--- src/rtl/multicycle_alu.sv ---
// multicycle_alu -- registered execute-stage ALU with iterative multiply/divide.
//
// Single-cycle ops (and/or/add/sub/slt/nor) register their result into aluout
// and pulse done one cycle after start. multu/divu run one bit per cycle for
// WIDTH cycles with busy high, then pulse done from the FIN state with the
// final {hi,lo}.
//
// Ports:
//   clk, reset          rising-edge clock, synchronous active-high reset
//   aluin1, aluin2      operands A and B (sampled with an accepted start)
//   aluctl              operation select (sampled with an accepted start)
//   start               launch; only accepted in IDLE
//   aluout              registered single-cycle result
//   zero, overflow      registered A==B and signed add/sub overflow
//   busy                multiply/divide in progress
//   done                one-cycle result-valid pulse
//   hi, lo              product high/low, or remainder/quotient
module multicycle_alu #(
    parameter int WIDTH = 32,
    parameter int CNTW  = 6
) (
    input  logic             clk,
    input  logic             reset,
    input  logic [WIDTH-1:0] aluin1,
    input  logic [WIDTH-1:0] aluin2,
    input  logic [3:0]       aluctl,
    input  logic             start,
    output logic [WIDTH-1:0] aluout,
    output logic             zero,
    output logic             overflow,
    output logic             busy,
    output logic             done,
    output logic [WIDTH-1:0] hi,
    output logic [WIDTH-1:0] lo
);

    typedef enum logic [1:0] {S_IDLE, S_MUL, S_DIV, S_FIN} state_t;

    localparam logic [3:0] OP_AND  = 4'b0000;
    localparam logic [3:0] OP_OR   = 4'b0001;
    localparam logic [3:0] OP_ADD  = 4'b0010;
    localparam logic [3:0] OP_SUB  = 4'b0110;
    localparam logic [3:0] OP_SLT  = 4'b0111;
    localparam logic [3:0] OP_NOR  = 4'b1100;
    localparam logic [3:0] OP_MULU = 4'b1000;
    localparam logic [3:0] OP_DIVU = 4'b1001;

    state_t           state_q, state_d;
    logic [CNTW-1:0]  cnt_q;
    logic [WIDTH-1:0] a_q, b_q;
    logic [WIDTH-1:0] aluout_q, hi_q, lo_q;
    logic             zero_q, ovf_q, done_q;

    logic             accept, is_mul, is_div, last_iter;
    logic [WIDTH-1:0] add_res, sub_res, sc_res;
    logic             sc_ovf;
    logic [WIDTH:0]   mul_sum, div_shift, div_diff;
    logic             div_ok;

    assign accept    = (state_q == S_IDLE) && start;
    assign is_mul    = (aluctl == OP_MULU);
    assign is_div    = (aluctl == OP_DIVU);
    assign last_iter = (cnt_q == CNTW'(WIDTH - 1));

    // Single-cycle datapath works straight off the inputs; it is only
    // consumed on the accepting edge.
    assign add_res = aluin1 + aluin2;
    assign sub_res = aluin1 - aluin2;

    always_comb begin
        sc_res = '0;
        sc_ovf = 1'b0;
        case (aluctl)
            OP_AND: sc_res = aluin1 & aluin2;
            OP_OR:  sc_res = aluin1 | aluin2;
            OP_ADD: begin
                sc_res = add_res;
                sc_ovf = (aluin1[WIDTH-1] == aluin2[WIDTH-1]) &&
                         (add_res[WIDTH-1] != aluin1[WIDTH-1]);
            end
            OP_SUB: begin
                sc_res = sub_res;
                sc_ovf = (aluin1[WIDTH-1] != aluin2[WIDTH-1]) &&
                         (sub_res[WIDTH-1] != aluin1[WIDTH-1]);
            end
            OP_SLT: sc_res = {{(WIDTH-1){1'b0}}, ($signed(aluin1) < $signed(aluin2))};
            OP_NOR: sc_res = ~(aluin1 | aluin2);
            default: sc_res = '0;
        endcase
    end

    // Right-shifting multiply: add multiplicand into hi when the current
    // multiplier LSB is set, then shift the whole {hi,lo} pair right.
    assign mul_sum = {1'b0, hi_q} + {1'b0, (b_q[0] ? a_q : '0)};

    // Restoring divide: lo starts as the dividend and fills with quotient
    // bits from the right; hi carries the partial remainder. A zero divisor
    // always "fits", giving an all-ones quotient and remainder == A.
    assign div_shift = {hi_q, lo_q[WIDTH-1]};
    assign div_ok    = (div_shift >= {1'b0, b_q});
    assign div_diff  = div_shift - {1'b0, b_q};

    // State register
    always_ff @(posedge clk) begin
        if (reset) state_q <= S_IDLE;
        else       state_q <= state_d;
    end

    // Next-state logic
    always_comb begin
        state_d = state_q;
        case (state_q)
            S_IDLE: if (accept && is_mul)      state_d = S_MUL;
                    else if (accept && is_div) state_d = S_DIV;
            S_MUL,
            S_DIV:  if (last_iter) state_d = S_FIN;
            S_FIN:  state_d = S_IDLE;
            default: state_d = S_IDLE;
        endcase
    end

    // Output logic
    always_comb begin
        busy = (state_q == S_MUL) || (state_q == S_DIV);
        done = done_q || (state_q == S_FIN);
    end

    // Datapath registers
    always_ff @(posedge clk) begin
        if (reset) begin
            cnt_q    <= '0;
            a_q      <= '0;
            b_q      <= '0;
            aluout_q <= '0;
            hi_q     <= '0;
            lo_q     <= '0;
            zero_q   <= 1'b0;
            ovf_q    <= 1'b0;
            done_q   <= 1'b0;
        end else begin
            done_q <= 1'b0;
            case (state_q)
                S_IDLE: if (start) begin
                    zero_q <= (aluin1 == aluin2);
                    ovf_q  <= sc_ovf;
                    a_q    <= aluin1;
                    b_q    <= aluin2;
                    cnt_q  <= '0;
                    if (is_mul) begin
                        hi_q <= '0;
                        lo_q <= '0;
                    end else if (is_div) begin
                        hi_q <= '0;
                        lo_q <= aluin1;
                    end else begin
                        aluout_q <= sc_res;
                        done_q   <= 1'b1;
                    end
                end
                S_MUL: begin
                    {hi_q, lo_q} <= {mul_sum, lo_q[WIDTH-1:1]};
                    b_q          <= b_q >> 1;
                    cnt_q        <= cnt_q + CNTW'(1);
                end
                S_DIV: begin
                    hi_q  <= div_ok ? div_diff[WIDTH-1:0] : div_shift[WIDTH-1:0];
                    lo_q  <= {lo_q[WIDTH-2:0], div_ok};
                    cnt_q <= cnt_q + CNTW'(1);
                end
                default: ;
            endcase
        end
    end

    assign aluout   = aluout_q;
    assign hi       = hi_q;
    assign lo       = lo_q;
    assign zero     = zero_q;
    assign overflow = ovf_q;

endmodule

--- config.mk ---
export PLATFORM = asap7
export DESIGN_NAME = multicycle_alu
export DESIGN_NICKNAME = d
export VERILOG_FILES = /design/src/rtl/multicycle_alu.sv
export SDC_FILE = /design/constraint.sdc
export NUM_CORES = 1
export LEC_CHECK = 0
export BUFFER_PORTS_ARGS = -buffer_cell BUFx2_ASAP7_75t_R
export CORE_AREA = 1 1 22.6 27.1
export CORNER = TC
export CTS_CLUSTER_SIZE = 16
export DETAILED_ROUTE_END_ITERATION = 10
export DIE_AREA = 0 0 23.6 28.1
export PLACE_DENSITY_LB_ADDON = 0.25
export SYNTH_ARGS = -nofsm -noshare
export SYNTH_HDL_FRONTEND = slang
export SYNTH_SLANG_ARGS = --single-unit
--- constraint.sdc ---
# times in ps, capacitances in fF
create_clock -name clk -period 702 [get_ports clk]
set_input_delay 140.4 -clock clk [delete_from_list [all_inputs] [get_ports clk]]
set_output_delay 140.4 -clock clk [all_outputs]
set_load 2 [all_outputs]
==> results of run 1 <==
[Yosys cell counts (all sizes together), types with 2 or more instances]
cell type	instances	area (um^2)
OA22	2	0.2916
NAND2	126	11.08
AO21	185	16.20
NOR2	103	9.010
AND2	185	16.18
OR4	20	2.041
AO222	6	1.050
OR5	4	0.4666
AO211	6	1.400
OR3	62	5.424
FA	3	0.6124
NAND3	2	0.4520
NOR3	6	0.9623
AO221	91	13.28
OA31	9	1.968
OAI21	33	3.849
OA222	32	5.599
AO32	24	2.799
MAJ	64	8.398
AO22	30	3.937
OA211	182	21.23
AOI21	30	3.499
XOR2	51	8.179
OR2	45	3.937
OAI22	14	2.041
DFFHQN	171	49.86
BUF	210	16.34
AND5	6	0.6998
AOI22	6	0.8748
OA21	95	9.696
XNOR2	144	23.24
AND4	45	4.593
AOI221	7	1.429
INV	220	9.827
AO31	5	1.166
AOI211	46	8.048
AND3	83	7.261
[critical path: cells and delay by family (launching register included)]
family	cells	cell delay, ps
xor gates and xnor gates	1	41
AOI/OAI and AO/OA	1	32
DFF	1	98
and+or+nand+nor	8	361
[registers in the layout (all words and copies together), names as in the netlist]
register / flops
a_q: 32
state_q: 2
cnt_q: 6
done_q: 1
aluout: 32
lo: 32
hi: 32
zero: 1
overflow: 1
b_q: 32
[cell families (layout without fill, tap and decap cells)]
| logic type | count (synthesis) | in the layout | synth area share [%] |
|---|---|---|---|
| buffers and inverters | 430 | 441 | 9.442 |
| AO/OA/AOI/OAI | 804 | 804 | 35.57 |
| XOR/XNOR | 195 | 195 | 11.34 |
| adder cells (fa/ha/maj) | 67 | 67 | 3.251 |
| flip-flops | 171 | 171 | 17.99 |
| AND/OR/NAND/NOR | 687 | 687 | 22.41 |
[metal layers]
| metal | track usage, % | share of wire, % |
|---|---|---|
| M4 | 2.848 | 10 |
| M5 | 4.169 | 4.3 |
| M6 | 0 | 0 |
| M3 | 28.22 | 50 |
| M2 | 30.90 | 36 |
| M7 | 0 | 0 |
[per-stage QoR]
stage	setup slack (ps)	instances	instance area, um^2	hold slack, ps	util, %
2_1_floorplan	153.3	2354	277.2	58.67	-
3_3_place_gp	161.0	2525	280.6	69.38	50.25
3_5_place_dp	155.8	2525	280.6	69.90	50.25
4_1_cts	150.7	2557	289.2	70.11	51.79
5_1_grt	131.8	2557	289.2	73.41	51.79
6_report	146.2	2557	289.2	69.70	51.79
[cell usage in the layout, fill, tap and decap left out, drive strengths merged, types with 7 or more instances in the layout]
cell type and count:
INV 226, BUF 209, AND2 185, AO21 185, OA211 182, DFFHQN 171
XNOR2 144, NAND2 126, NOR2 103, OA21 95, AO221 91, AND3 83
MAJ 64, OR3 62, XOR2 51, AOI211 46, OR2 45, AND4 45
OAI21 33, OA222 32, AOI21 30, AO22 30, AO32 24, OR4 20
OAI22 14, OA31 9, AOI221 7
[worst max-delay path by stage]
stage / start / to / slack, ps / cells past startpoint
6_report: hi[7] / hi[29] / 146 / 10
5_1_grt: hi[7] / hi[22] / 132 / 10
4_1_cts: hi[7] / hi[22] / 151 / 10
3_5_place_dp: aluin1[16] / aluout[25] / 156 / 11
3_3_place_gp: aluin1[16] / aluout[25] / 161 / 11
2_1_floorplan: b_q[0] / hi[25] / 153 / 16
[report_power, final]
group / leakage, nW / switching [mW] / internal (mW)
logic: 199 / 0.362 / 0.357
clock network: 11.2 / 0.150 / 0.193
registers: 38.5 / 0.0611 / 0.345
[area by class of cell]
| class | count | area (um^2) |
|---|---|---|
| clock buffer | 20 | 5.934 |
| clock inverter | 12 | 2.654 |
| fill | 2940 | 269.2 |
| inverter | 220 | 9.856 |
| multi-input combinational | 1753 | 201.1 |
| sequential | 171 | 49.88 |
| tap | 192 | 5.599 |
| timing repair buffer | 189 | 14.17 |
==> impl_metrics.ini, run 1 <==
[hold_path]
min_from = b_q[1]
holdPathEnd = b_q[1]
worst_hold_path.num_cells = 1
hold_class = reg2reg

[sta]
min_period_ps = 555.8
slew_viol_final = 0
finalHoldViolCount = 0
skew_ps = 11.58
setup_viol_count_final = 0
rsz0062_at_grt = no
fmax_ghz = 1.799
tightest_slew_ps = 261.3
relSlewSlack_pct = 18.33
fin_crit_sh_pct = 79.18
tns_ps = 0

[floorplan]
start_util_pct = 49.63
core-area_um2 = 558.5
rows = 96
dieArea_um2 = 663.2
io_pins = 171
die_w_um = 23.60
die_h_um = 28.10

[worst_setup_path]
ff2ff_setup_slack_ps = 146
path_cells = XNOR2x2 > AND4x1 > AND2x2 > AND3x1 > AND4x1 > OR3x1 > NOR2x1 > AND3x1 > OR4x1 > AO221x1
cp_data_arrival_time_ps = 633
worst_setup_path_end_kind = flop
path_class = reg2reg
crit_required_ps = 780
critPathMaxFanout = 20
cp-start-kind = flop
reg2reg_depth = 10
reg2reg_from = hi[7]
max_stage_delay_ps = 102
slowest_stage = NOR2x1
regToRegEndpoint = hi[29]

[placed_design]
place_hpwl_um = 6023
portBuffers = 170
gp_congestion = 0.6267

[routing]
drt_wl_total_um = 7795
routedWlPerCell_um = 3.048
drt-m2-wl_um = 2787
drtAntennaViolNets = 0
dr_wl_m4_um = 804
wl_m3_um = 3865
viasPerCell = 9.140
vias = 23370
drtIter0Drc = 699
drc = 0
first_pass_iters = 6

[power_and_ir_drop]
p_leak_nw = 249.0
ir_worst_vdd_mv = 2.806
power_density_nw_per_um2 = 5077
finalPower_mw = 1.468

[global_routing]
grt_max_degree = 72
grt_overflow_total = 0
grt_pass1_vias = 20342
grt.total_usage_pct = 13.63
grt_pass1_wl_um = 11490

[clock_tree]
ctsLongestPathBuffers = 2
hold_buffers = 0
clkLatencyLatePin_ps = 88
cts_setup_buffers = 0
numCtsBuffers = 17
cts_num_sinks = 171
cts_resized = 0
cts_root_buf = BUFx8
h-tree-depth = 4
cts_tree = built
cts.clk_slew.worst_paths_ps = 16

[synthesis]
synth_area_per_cell_um2 = 0.1177
netlist_area_um2 = 277.2
synth_flop_cell = DFFHQNx1
ys_seq_area_share_pct = 17.99
synthDistinctLibCells = 48
ys_async_sr_fraction_pct = 0
syn-instance-count = 2354
synth.net_count = 2428
ys_warn_count = 1
ys_ff_latch = 171

[finish]
drive_above_1_share_pct = 44.69
antenna_cells = 0
nNetsFinal = 2426
area_delta_synth_final_pct = 4.350

[flow_run]
cap_violations = 0

[run_status]
status = complete, no violations
No activity file was read; power rests on OpenSTA's default activity.
==> inputs of run 2 (changes only) <==
Settings changed: ABC_AREA from default to 1, CORE_AREA 1 1 22.6 27.1 to 1 1 24 28.8, DIE_AREA 0 0 23.6 28.1 to 0 0 25 29.8.
Clock period 702 ps to 550 ps, I/O delays scaled along.
==> run 2 against run 1 <==
- final cell count is 30% higher
- clock power is 29% higher
- core utilization is 1.2 points higher
- critical endpoint is now busy
- synthesized area is 13% higher
- via count is 12% higher
- critical path depth is 5 lower
- die area is 12% higher
==> impl_metrics.ini, run 2 <==
[power_and_ir_drop]
netSwitchingPower_mw = 2.363
power_density_nw_per_um2 = 13460
pwr-share-seq_pct = 17.8
p_clk_share_pct = 9.8
combPwrFrac_pct = 72.4
ir_worst_vdd_mv = 5.069
switching_share_pct = 52.45
p_leak_nw = 275.7
p_int_mw = 2.142

[sta]
relSlewSlack_pct = 43.64
finalHoldViolCount = 0
fin_crit_sh_pct = 85.32
min_period_ps = 469.3
fmax_ghz = 2.131
slew_viol_final = 0
skew_ps = 7.282
tns_ps = 0
tightest_slew_ps = 180.4
setup_viol_count_final = 0
rsz0062_at_grt = no

[synthesis]
synthTopCellsByCount = INVx1 (497), NOR2x1 (359), AOI21x1 (332), NAND2x1 (332), AO21x1 (242)
ys_ff_latch = 171
syn-instance-count = 3017
synth.area.top_cells = DFFHQNx1 (16%), AOI21x1 (12%), NOR2x1 (10%), NAND2x1 (9.2%), OAI21x1 (7.8%)
ys_async_sr_fraction_pct = 0
yosysTopAreaCellShare_pct = 15.88
yosysMostFrequentCell = INVx1
synth_area_per_cell_um2 = 0.1041
ys_seq_area_share_pct = 15.88
ys_warn_count = 1
synth_flop_cell = DFFHQNx1
netlist_area_um2 = 314.0
synth.net_count = 3091
synthDistinctLibCells = 40
synth_top_area_cell = DFFHQNx1

[floorplan]
start_util_pct = 49.68
die_h_um = 29.80
rows = 102
dieArea_um2 = 745.0
core-area_um2 = 632.0
io_pins = 171
die_w_um = 25

[finish]
fill_cells = 3457
layout_common_cells = INVx1 (495), NOR2x1 (359), NAND2x1 (332), AOI21x1 (332), AO21x1 (242)
nNetsFinal = 3188
drive_above_1_share_pct = 23.99
regArea_um2 = 49.88
final_area_um2 = 334.7
area_delta_synth_final_pct = 6.580
multi_input_area_um2 = 231.8
final_common_cell = INVx1
stdcell_count = 3330
antenna_cells = 0

[global_routing]
grt.total_usage_pct = 14.37
grt_pass1_wl_um = 13310
grt_max_degree = 85
grt_overflow_total = 0
grt_pass1_vias = 24035

[worst_setup_path]
path_class = reg2out
crit_start = state_q[0]
cp_data_arrival_time_ps = 359
reg2reg_from = b_q[0]
crit_required_ps = 440
critPathMaxFanout = 19
cp-start-kind = flop
worst_setup_path_end_kind = output pin

[placed_design]
dp.cells = 3299
gp_congestion = 0.6531
place_area_um2 = 325.8
place_hpwl_um = 7380
portBuffers = 170

[clock_tree]
h-tree-depth = 4
cts_root_buf = BUFx8
hold_buffers = 0
cts_tree = built
clkLatencyLatePin_ps = 83
numCtsBuffers = 17
cts_resized = 0
ctsLongestPathBuffers = 2
cts_setup_buffers = 0
cts.clk_slew.worst_paths_ps = 15
cts_num_sinks = 171

[hold_path]
hold_class = reg2reg
min_from = a_q[22]

[routing]
vias = 26169
drtIter0Drc = 318
routedWlPerCell_um = 2.702
dr_wl_m4_um = 977
wl_m3_um = 4601
first_pass_iters = 6
viasPerCell = 7.859
drt-m2-wl_um = 3023
drt_wl_total_um = 8999
drc = 0
drtAntennaViolNets = 0

[flow_run]
cap_violations = 0

[run_status]
status = complete, no violations
==> run 2: changes by cell type in the layout (fill, tap and decap cells not counted), sizes merged, moves of 63 or more <==
cell / change
OA21: +75
OAI21: +177
NAND2: +218
XNOR2: -110
AO221: -76
AND2: -71
NOR2: +263
INV: +290
AOI21: +302
OA211: -142
XOR2: +63
==> run 2: layer usage <==
metal	up-vias	part of all wire, %	GRT usage [%]
M2	14277	34	31.02
M6	0	0	0
M7	-	0	0
M4	221	11	3.073
M5	0	4.4	4.395
M1	9980	-	-
M3	1691	51	31.06
==> run 2: final cells by class <==
type | instances | share of cell area [%]
clock buffer | 18 | 1.717
clock inverter | 13 | 0.9367
inverter | 510 | 6.740
multi-input combinational | 2213 | 69.27
sequential | 171 | 14.90
tap | 204 | 1.778
timing repair buffer | 201 | 4.653
==> run 2: metrics by stage <==
step | hold slack [ps] | setup WS (ps) | util [%] | total power, mW
2_1_floorplan | 52.29 | 145.1 | - | 3.633
3_3_place_gp | 55.12 | 97.50 | 51.54 | 4.029
4_1_cts | 55.11 | 78.47 | 52.95 | 4.492
5_1_grt | 56.32 | 62.53 | 52.95 | 4.662
6_report | 56.02 | 80.72 | 52.95 | 4.505
3_5_place_dp | 56.19 | 92.05 | 51.54 | 4.053
==> run 2: logic make-up (layout without fill, tap and decap cells) <==
family                     Yosys count  in the layout  synth area share, %
adders and majority gates            5              5               0.2786
DFF                                171            171                15.88
AOI/OAI and AO/OA                 1068           1068                37.26
and+or+nand+nor                    992            992                28.71
xor gates and xnor gates           148            148                7.583
buffers and inverters              633            742                10.29
==> run 2: path summary, 6_finish.rpt <==
check | to | slack, ps | cells past startpoint
max reg2reg | hi[1] | 91 | 12
min reg2reg | a_q[22] | 56 | 1
min | a_q[22] | 56 | 1
max | busy | 81 | 5
==> run 2: critical path, stage by stage (launching register included) <==
cell	delay, ps
DFFHQNx1	67
INVx1	26
NOR2x1	71
NOR2x1	37
INVx1	38
BUFx2	36
==> run 2: power groups by stage <==
stage	clock (mW)	combinational, mW	sequential, mW
after floorplan	0	2.91	0.726
after global placement	0	3.22	0.809
after detailed placement	0	3.24	0.812
after CTS	0.443	3.25	0.799
after global routing	0.455	3.40	0.809
final	0.443	3.26	0.801
==> inputs of run 3 (changes only) <==
Clock period 550 ps to 470 ps, I/O delays scaled along.
==> run 3 against run 2 <==
- via count down 0.71%
- final cell count up 0.48%
- wire length down 0.66%
- first-iteration DRC count up 34%
- clock skew up 5.0 ps
- die area unchanged
- register-to-register slack worse by 48 ps
- count of clock-buffer cells in the layout up 2
- critical path type is now reg2reg
- critical endpoint is now hi[31]
- critical path depth up 9
- total power up 16%
- worst setup slack worse by 38 ps
==> impl_metrics.ini, run 3 (synthesized netlist as in run 2, its figures left out) <==
[sta]
rsz0062_at_grt = no
fmax_ghz = 2.340
tns_ps = 0
skew_ps = 12.28
relSlewSlack_pct = 38.37
setup_viol_count_final = 0
min_period_ps = 427.3
tightest_slew_ps = 197.2
hold_slack_ps = 41.09
finalHoldViolCount = 0
fin_crit_sh_pct = 90.91
slew_viol_final = 0

[power_and_ir_drop]
power_density_nw_per_um2 = 15650
p_leak_nw = 277.2
ir_worst_vdd_mv = 6.077

[worst_setup_path]
crit_path_frequent_cell = NOR2x1
worst_setup_path_end_kind = flop
path_cells = BUFx10 > NOR2x1 > XOR2x2 > INVx1 > NOR2x1 > AND2x2 > NAND2x1 > NOR2x1 > NAND2x1 > INVx1 > NOR2x1 > OAI21x1 > AOI21x1 > AOI21x1
crit_required_ps = 547
cp_data_arrival_time_ps = 504
max_stage_delay_ps = 74
slowest_stage = DFFHQNx2
path_class = reg2reg
path_buf_inv = 3
critPathMaxFanout = 28
ff2ff_setup_slack_ps = 43
path_delay_family = simple AND/OR/NAND/NOR gates
cp-start-kind = flop

[clock_tree]
cts_num_sinks = 171
cts_root_buf = BUFx8
h-tree-depth = 4
cts_tree = built
clkLatencyLatePin_ps = 88
cts.clk_slew.worst_paths_ps = 14
ctsLongestPathBuffers = 2
cts_setup_buffers = 0
numCtsBuffers = 17
hold_buffers = 0
cts_resized = 0

[global_routing]
grt_pass1_wl_um = 13250
grt_max_degree = 63
grt_overflow_total = 0
grt_pass1_vias = 23977
grt.total_usage_pct = 14.32

[routing]
routedWlPerCell_um = 2.672
drc = 0
vias = 25983
first_pass_iters = 5
viasPerCell = 7.765
drtAntennaViolNets = 0
drtIter0Drc = 427
drt_wl_total_um = 8940

[floorplan]
die_h_um = 29.80
start_util_pct = 49.68
die_w_um = 25
io_pins = 171
rows = 102
dieArea_um2 = 745.0
core-area_um2 = 632.0

[hold_path]
hold_class = in2reg

[finish]
area_delta_synth_final_pct = 6.710
antenna_cells = 0
drive_above_1_share_pct = 24.38
stdcell_count = 3346
nNetsFinal = 3203
final_common_cell = INVx1
fill_cells = 3486
layout_common_cells = INVx1 (495), NOR2x1 (359), NAND2x1 (332), AOI21x1 (332), AO21x1 (242)

[placed_design]
portBuffers = 170
gp_congestion = 0.6439
dp.cells = 3314
place_hpwl_um = 7477

[run_status]
status = complete, no violations

[flow_run]
cap_violations = 0
[run 3: final cells by class]
class,instances,area [um^2],area share (%)
timing repair buffer,216,17.06,5.091
inverter,510,22.56,6.732
tap,204,5.949,1.775
sequential,171,49.88,14.89
multi-input combinational,2213,231.8,69.19
clock inverter,12,2.100,0.6266
clock buffer,20,5.701,1.701
[run 3: metrics by stage]
step	cell area (um^2)	util (%)	power, mW	setup slack (ps)
final	335.1	53.01	5.244	42.74
after global routing	335.1	53.01	5.430	26.67
after CTS	335.1	53.01	5.232	39.36
after detailed placement	327.3	51.78	4.747	35.19
after global placement	327.3	51.78	4.718	39.48
after floorplan	314.0	-	4.252	65.08
[run 3: worst paths after layout]
| kind | from | endpoint | cells after the start |
|---|---|---|---|
| worst max-delay path | b_q[0] | hi[31] | 14 |
| worst min-delay path | aluin1[30] | a_q[30] | 2 |
| worst max register to register | b_q[0] | hi[31] | 14 |
| worst min register to register | a_q[25] | a_q[25] | 1 |
[run 3: where the power goes]
group	total (mW)	internal (mW)	switching, mW
combinational	3.83	1.49	2.34
sequential	0.922	0.736	0.186
clock	0.489	0.272	0.218
[run 3: per-layer routing]
metal  wire, um  GRT usage [%]
M7            0              0
M3         4606          31.17
M5          406          4.438
M6            0              0
M2         3031          30.95
M4          895          2.680
